File: src/rtl/mem_stage_lsu_if.sv
// ----------------------------------------------------------------------------
// mem_stage_lsu_if
//   Data-memory request/response bus between the MEM-stage LSU (master) and
//   the data memory or bus bridge (slave).
//
//   req_valid  master -> slave  request valid
//   req_ready  slave  -> master request accepted
//   we         master -> slave  1 = write, 0 = read
//   addr       master -> slave  word-aligned byte address
//   wdata      master -> slave  lane-replicated store data
//   be         master -> slave  byte enables (writes only)
//   rsp_valid  slave  -> master read data valid
//   rdata      slave  -> master read data word
// ----------------------------------------------------------------------------
interface mem_stage_lsu_if;
    logic        req_valid;
    logic        req_ready;
    logic        we;
    logic [31:0] addr;
    logic [31:0] wdata;
    logic [3:0]  be;
    logic        rsp_valid;
    logic [31:0] rdata;

    modport master (
        output req_valid, we, addr, wdata, be,
        input  req_ready, rsp_valid, rdata
    );

    modport slave (
        input  req_valid, we, addr, wdata, be,
        output req_ready, rsp_valid, rdata
    );
endinterface

File: src/rtl/mem_stage_lsu.sv
// ----------------------------------------------------------------------------
// mem_stage_lsu
//   MEM-stage load/store unit. Turns the EX->MEM control word into a single
//   valid/ready data-memory transaction, stalls the front of the pipeline
//   until the access completes, and formats load data for MEM->WB.
//
//   Parameters
//     XLEN            datapath width (only 32 is supported)
//     TIMEOUT_CYCLES  max cycles spent in REQ+WAIT before abort; 0 disables
//
//   Ports
//     clk, rst        clock, asynchronous active-high reset
//     MemWriteM       store in MEM stage (wins over a simultaneous load)
//     ResultSrcM      2'b01 marks a load
//     ALUResultM      effective byte address
//     WriteDataM      store data
//     funct3M         RV32I access size/sign
//     LsuStallM       combinational stall for IF..MEM
//     ReadDataM       registered, formatted load data
//     LsuErrM         one-cycle pulse on timeout / misalignment abort
//     dmem            mem_stage_lsu_if.master data-memory bus
//
//   Build option
//     LSU_MISALIGN_TRAP_EN  when defined, misaligned half/word accesses are
//                           aborted without a bus request and flag LsuErrM.
//                           When undefined, low address bits are ignored.
// ----------------------------------------------------------------------------
module mem_stage_lsu #(
    parameter int XLEN           = 32,
    parameter int TIMEOUT_CYCLES = 255
) (
    input  logic            clk,
    input  logic            rst,
    input  logic            MemWriteM,
    input  logic [1:0]      ResultSrcM,
    input  logic [XLEN-1:0] ALUResultM,
    input  logic [XLEN-1:0] WriteDataM,
    input  logic [2:0]      funct3M,
    output logic            LsuStallM,
    output logic [XLEN-1:0] ReadDataM,
    output logic            LsuErrM,
    mem_stage_lsu_if.master dmem
);

    // Counter only needs to reach TIMEOUT_CYCLES-1.
    localparam int CNT_W = (TIMEOUT_CYCLES > 2) ? $clog2(TIMEOUT_CYCLES) : 1;

    typedef enum logic [1:0] {
        IDLE = 2'd0,
        REQ  = 2'd1,
        WAIT = 2'd2,
        DONE = 2'd3
    } state_t;

    state_t             state, next_state;
    logic [CNT_W-1:0]   cnt;
    logic               is_store, is_load, access;
    logic               handshake, timeout_hit, misaligned;
    logic               timeout_abort, misalign_abort;
    logic [3:0]         store_be;
    logic [31:0]        store_wdata;
    logic [31:0]        load_fmt;

    // Byte enables for a store of the given size at the given lane.
    function automatic logic [3:0] lane_be(input logic [1:0] size, input logic [1:0] a);
        logic [3:0] be;
        case (size)
            2'b00:   be = 4'b0001 << a;
            2'b01:   be = 4'b0011 << {a[1], 1'b0};
            default: be = 4'b1111;
        endcase
        return be;
    endfunction

    // Replicate store data across all lanes so any enabled lane sees it.
    function automatic logic [31:0] lane_wdata(input logic [1:0] size, input logic [31:0] wd);
        logic [31:0] w;
        case (size)
            2'b00:   w = {4{wd[7:0]}};
            2'b01:   w = {2{wd[15:0]}};
            default: w = wd;
        endcase
        return w;
    endfunction

    // Extract the addressed byte/half and extend it; unknown codes act as LW.
    function automatic logic [31:0] fmt_load(input logic [2:0] f3, input logic [1:0] a,
                                             input logic [31:0] w);
        logic signed [7:0]  sb;
        logic signed [15:0] sh;
        logic signed [31:0] r;
        sb = w[{a, 3'b000} +: 8];
        sh = w[{a[1], 4'b0000} +: 16];
        case (f3)
            3'b000:  r = 32'(sb);
            3'b001:  r = 32'(sh);
            3'b100:  r = {24'd0, sb};
            3'b101:  r = {16'd0, sh};
            default: r = w;
        endcase
        return r;
    endfunction

    assign is_store  = MemWriteM;
    assign is_load   = !MemWriteM && (ResultSrcM == 2'b01);
    assign access    = is_store || is_load;
    assign handshake = (state == REQ) && dmem.req_ready;

    assign timeout_hit = (TIMEOUT_CYCLES > 0) && (cnt == CNT_W'(TIMEOUT_CYCLES - 1));

`ifdef LSU_MISALIGN_TRAP_EN
    assign misaligned = ((funct3M[1:0] == 2'b01) && ALUResultM[0]) ||
                        (funct3M[1] && (ALUResultM[1:0] != 2'b00));
`else
    assign misaligned = 1'b0;
`endif

    assign store_be    = lane_be(funct3M[1:0], ALUResultM[1:0]);
    assign store_wdata = lane_wdata(funct3M[1:0], WriteDataM[31:0]);
    assign load_fmt    = fmt_load(funct3M, ALUResultM[1:0], dmem.rdata);

    // State register
    always_ff @(posedge clk or posedge rst) begin
        if (rst) begin
            state <= IDLE;
        end else begin
            state <= next_state;
        end
    end

    // Next-state logic; a completion in the timeout cycle takes precedence.
    always_comb begin
        next_state     = state;
        timeout_abort  = 1'b0;
        misalign_abort = 1'b0;
        case (state)
            IDLE: begin
                if (access) begin
                    if (misaligned) begin
                        next_state     = DONE;
                        misalign_abort = 1'b1;
                    end else begin
                        next_state = REQ;
                    end
                end
            end
            REQ: begin
                if (handshake) begin
                    next_state = is_store ? DONE : WAIT;
                end else if (timeout_hit) begin
                    next_state    = DONE;
                    timeout_abort = 1'b1;
                end
            end
            WAIT: begin
                if (dmem.rsp_valid) begin
                    next_state = DONE;
                end else if (timeout_hit) begin
                    next_state    = DONE;
                    timeout_abort = 1'b1;
                end
            end
            default: next_state = IDLE;
        endcase
    end

    // Outputs: bus fields come straight from the stall-frozen *M inputs in REQ.
    always_comb begin
        LsuStallM      = 1'b0;
        dmem.req_valid = 1'b0;
        dmem.we        = 1'b0;
        dmem.addr      = 32'd0;
        dmem.wdata     = 32'd0;
        dmem.be        = 4'b0000;
        case (state)
            IDLE: LsuStallM = access;
            REQ: begin
                LsuStallM      = 1'b1;
                dmem.req_valid = 1'b1;
                dmem.we        = is_store;
                dmem.addr      = {ALUResultM[31:2], 2'b00};
                if (is_store) begin
                    dmem.wdata = store_wdata;
                    dmem.be    = store_be;
                end
            end
            WAIT:    LsuStallM = 1'b1;
            default: LsuStallM = 1'b0;
        endcase
    end

    // Timeout counter, load result and error pulse
    always_ff @(posedge clk or posedge rst) begin
        if (rst) begin
            cnt       <= '0;
            ReadDataM <= '0;
            LsuErrM   <= 1'b0;
        end else begin
            LsuErrM <= timeout_abort || misalign_abort;

            if (state == IDLE && next_state == REQ) begin
                cnt <= '0;
            end else if (state == REQ || state == WAIT) begin
                cnt <= cnt + CNT_W'(1);
            end

            if (state == WAIT && dmem.rsp_valid) begin
                ReadDataM <= load_fmt;
            end else if (timeout_abort && is_load) begin
                ReadDataM <= '0;
            end
        end
    end

endmodule

File: src/flat_wrapper.sv
// flat-port wrapper written by rule: the top's interface ports become plain ports
module mem_stage_lsu_flat 
#(
    parameter int XLEN           = 32,
    parameter int TIMEOUT_CYCLES = 255
)
  (clk, rst, MemWriteM, ResultSrcM, ALUResultM, WriteDataM, funct3M, LsuStallM, ReadDataM, LsuErrM, dmem_req_valid, dmem_we, dmem_addr, dmem_wdata, dmem_be, dmem_req_ready, dmem_rsp_valid, dmem_rdata);
  mem_stage_lsu_if dmem_i ();
  input  logic clk;
  input  logic rst;
  input  logic MemWriteM;
  input  logic [1:0] ResultSrcM;
  input  logic [XLEN-1:0] ALUResultM;
  input  logic [XLEN-1:0] WriteDataM;
  input  logic [2:0] funct3M;
  output logic LsuStallM;
  output logic [XLEN-1:0] ReadDataM;
  output logic LsuErrM;
  output wire logic [$bits(dmem_i.req_valid)-1:0] dmem_req_valid;
  output wire logic [$bits(dmem_i.we)-1:0] dmem_we;
  output wire logic [$bits(dmem_i.addr)-1:0] dmem_addr;
  output wire logic [$bits(dmem_i.wdata)-1:0] dmem_wdata;
  output wire logic [$bits(dmem_i.be)-1:0] dmem_be;
  input wire logic [$bits(dmem_i.req_ready)-1:0] dmem_req_ready;
  input wire logic [$bits(dmem_i.rsp_valid)-1:0] dmem_rsp_valid;
  input wire logic [$bits(dmem_i.rdata)-1:0] dmem_rdata;
  assign dmem_req_valid = dmem_i.req_valid;
  assign dmem_we = dmem_i.we;
  assign dmem_addr = dmem_i.addr;
  assign dmem_wdata = dmem_i.wdata;
  assign dmem_be = dmem_i.be;
  assign dmem_i.req_ready = dmem_req_ready;
  assign dmem_i.rsp_valid = dmem_rsp_valid;
  assign dmem_i.rdata = dmem_rdata;
  mem_stage_lsu #(.XLEN(XLEN), .TIMEOUT_CYCLES(TIMEOUT_CYCLES)) u_core (.clk(clk), .rst(rst), .MemWriteM(MemWriteM), .ResultSrcM(ResultSrcM), .ALUResultM(ALUResultM), .WriteDataM(WriteDataM), .funct3M(funct3M), .LsuStallM(LsuStallM), .ReadDataM(ReadDataM), .LsuErrM(LsuErrM), .dmem(dmem_i));
endmodule
File: config.mk
export PLATFORM = ihp-sg13g2
export DESIGN_NAME = mem_stage_lsu_flat
export DESIGN_NICKNAME = d
export VERILOG_FILES = /design/src/rtl/mem_stage_lsu_if.sv /design/src/rtl/mem_stage_lsu.sv /design/src/flat_wrapper.sv
export SDC_FILE = /design/constraint.sdc
export NUM_CORES = 1
export LEC_CHECK = 0
export BUFFER_PORTS_ARGS = -buffer_cell sg13g2_buf_2
export CAP_MARGIN = 20
export CORE_ASPECT_RATIO = 1.2
export CORE_UTILIZATION = 40
export DETAILED_ROUTE_END_ITERATION = 16
export PLACE_DENSITY = 0.73
export SYNTH_ARGS = -nofsm -noshare
export SYNTH_HDL_FRONTEND = slang
export SYNTH_SLANG_ARGS = --single-unit
File: constraint.sdc
create_clock -name clk -period 1.6 [get_ports clk]
set_input_delay 0 -clock clk [delete_from_list [all_inputs] [get_ports clk]]
set_output_delay 0 -clock clk [all_outputs]
set_load 0.02 [all_outputs]
==> metrics.txt <==
Max VDD drop 10.6 mV; fin cells 691; Netlist cell types 28; Final Hold Fails 0; Root Driver buf_4; Cell Area, Synth 5820 um2; Pins Over Slew Limit 0; status complete, no violations; area delta synth->final 38.0%; Initial Utilization 0.414; Via-to-Cell Ratio 5.67; Total Power 4640 uW; largest net degree at the start of global routing 9; DRC viols 0; crit path DAT 1.56 ns; Final HPWL DP 15500 um; H-tree Lvls 3; final non-filler cell area 8030 um2; Clk pin slew, worst setup/hold paths 0.05 ns; FF+latch count, synth 43; GRT Resource Usage Total 0.0990; die span in x 145 um; TritonCTS clock tree done; measured slew at the worst slew-check pin 0.354 ns; Worst-Skew Late Latency 0.23 ns; most common cell after layout, fill and taps aside buf_2; Final setup viols 0; commonest cells after routing, fill and taps aside buf_2, a21oi_1, and2_1; Crit Path Class reg -> reg; CTS sink count 43; P_leak 0.428 uW; max cap viols 0; routed length per instance 26.3 um; port bufs 207; CP startpoint u_core.cnt[5]$_DFFE_PP0P_; Syn Area/Cell 13.0 um2; Max Root-Sink Buffers 2; CTS Buf Count 9; RePlAce Congestion 0.623; Max Clock Skew 0.00614 ns; Die Ht 167 um; worst hold path class in -> reg; Vias 3916; flop-to-flop setup slack 0.14 ns; n_diodes 0; Seq/Total Area, Yosys 0.362; P per Cell Area 578 nW/um2; Fmax 687 MHz; site row count 34; placed insts 666; share of cells above drive strength 1 0.321; Reg2Reg Capture Point u_core.ReadDataM[28]$_DFFE_PP0P_; Post-CTS Setup Bufs 0; number of global-route vias before repair 3981; Total Die Area 24200 um2; DRT Pass-1 Iters 4; Routed Antenna Nets 0; TNS Setup 0 ns; wl on Metal2 9580 um; Setup crit end kind register; crit path capture u_core.ReadDataM[28]$_DFFE_PP0P_; max-fanout violation count 0; wire length of the first global-routing pass 27500 um; Syn Inst Count 448; period utilization 0.910; Critical Path RT 1.71 ns; Ports 210; Critical R2R Launch u_core.cnt[5]$_DFFE_PP0P_; antenna violations before repair 0; core box area 14100 um2; Metal3 routed WL 7990 um; CP Launch Type register; CP Max Fanout 8; RSZ-0062 raised after global routing no; Slew headroom 0.859; Iteration-0 DRC Markers 221; synth warn 1; hold slack 0.0161 ns; Routed WL 18200 um; Tmin final 1.46 ns; num tapcells 0; worst r2r path cells 7; Overflow after GRT 0; Post-DP Area 7680 um2; routed wl Metal4 613 um; Final #Nets 794
## flip-flops by register name, indices dropped and copies added (netlist names)
register,flops
u_core.LsuErrM,1
u_core.cnt,8
u_core.ReadDataM,32
u_core.state,2
## metrics by stage
step,util,worst slack (ns)
4_1_cts,0.563,0.124
3_3_place_gp,0.546,0.216
2_1_floorplan,-,0.407
5_1_grt,0.571,0.00843
3_5_place_dp,0.546,0.150
6_report,0.571,0.144
## Yosys cell counts, drive strengths merged
cell	count	area [um2]
mux2	10	181
xnor2	1	14.5
nor2b	16	149
nand2	49	356
nor4	3	32.7
nand4	2	21.8
or2	8	72.6
nor3	4	36.3
and2	51	463
a21o	5	63.5
nand3b	1	12.7
o21ai	47	426
tielo	1	7.26
dfrbpq	43	2110
nand2b	27	245
nor2	23	167
inv	22	120
mux4	2	76.2
buf	42	403
a22oi	10	108
and4	2	29.0
a221oi	2	29.0
a21oi	65	590
nand3	12	109
## cells by family (layout without fill, tap and decap cells)
kind of cell              Yosys count  count (layout)  synth area share
and+or+nand+nor                   198             198             0.291
AOI/OAI and AO/OA                 129             129             0.209
buffers and inverters              64             306            0.0898
DFF                                43              43             0.362
muxes                              12              12            0.0443
other                               1               2           0.00125
xor gates and xnor gates            1               1           0.00249
## where the power goes
part,internal (uW),total [uW],switching (uW)
Sequential,1940,2110,171
Combinational,851,2070,1220
Clock,216,465,248
Total,3010,4640,1630
## how the worst min path moves through the flow
| stage | end | startpoint | depth (start not counted) |
|---|---|---|---|
| after floorplan | dmem_addr[10] | ALUResultM[10] | 1 |
| after global placement | dmem_addr[24] | ALUResultM[24] | 3 |
| after detailed placement | dmem_addr[23] | ALUResultM[23] | 3 |
| after CTS | u_core.ReadDataM[18]$_DFFE_PP0P_ | dmem_rdata[18] | 3 |
| after global routing | u_core.ReadDataM[29]$_DFFE_PP0P_ | dmem_rdata[29] | 3 |
| final | u_core.ReadDataM[29]$_DFFE_PP0P_ | dmem_rdata[29] | 3 |
## layout make-up
class,instances,area (um2)
Timing Repair Buffer,270,2440
Inverter,22,120
Sequential cell,43,2110
Fill cell,812,6040
Clock buffer,9,131
Clock inverter,5,27.2
Multi-Input combinational cell,340,3190
Tie cell,2,14.5
## metal layers
layer,part of all wire,global-route usage,vias to the layer above
Metal2,0.53,0.252,1802
Metal3,0.44,0.154,117
Metal5,0,0,-
Metal1,-,-,1997
Metal4,0.034,0.00283,0
## worst max-delay path, stage by stage (launching register included)
cell and delay [ns]:
dfrbpq_1 0.24, and4_1 0.18, nand4_1 0.20, a221oi_1 0.19, buf_2 0.17, buf_1 0.18
nand2b_1 0.12, o21ai_1 0.05
## timing repair
action | in CTS | in global routing
hold buffers | 5 | 6
hold endpoints to repair | 5 | 6
resized for setup | 0 | 2
setup endpoints to repair | 0 | 16
(Power assumes the default switching activity.)
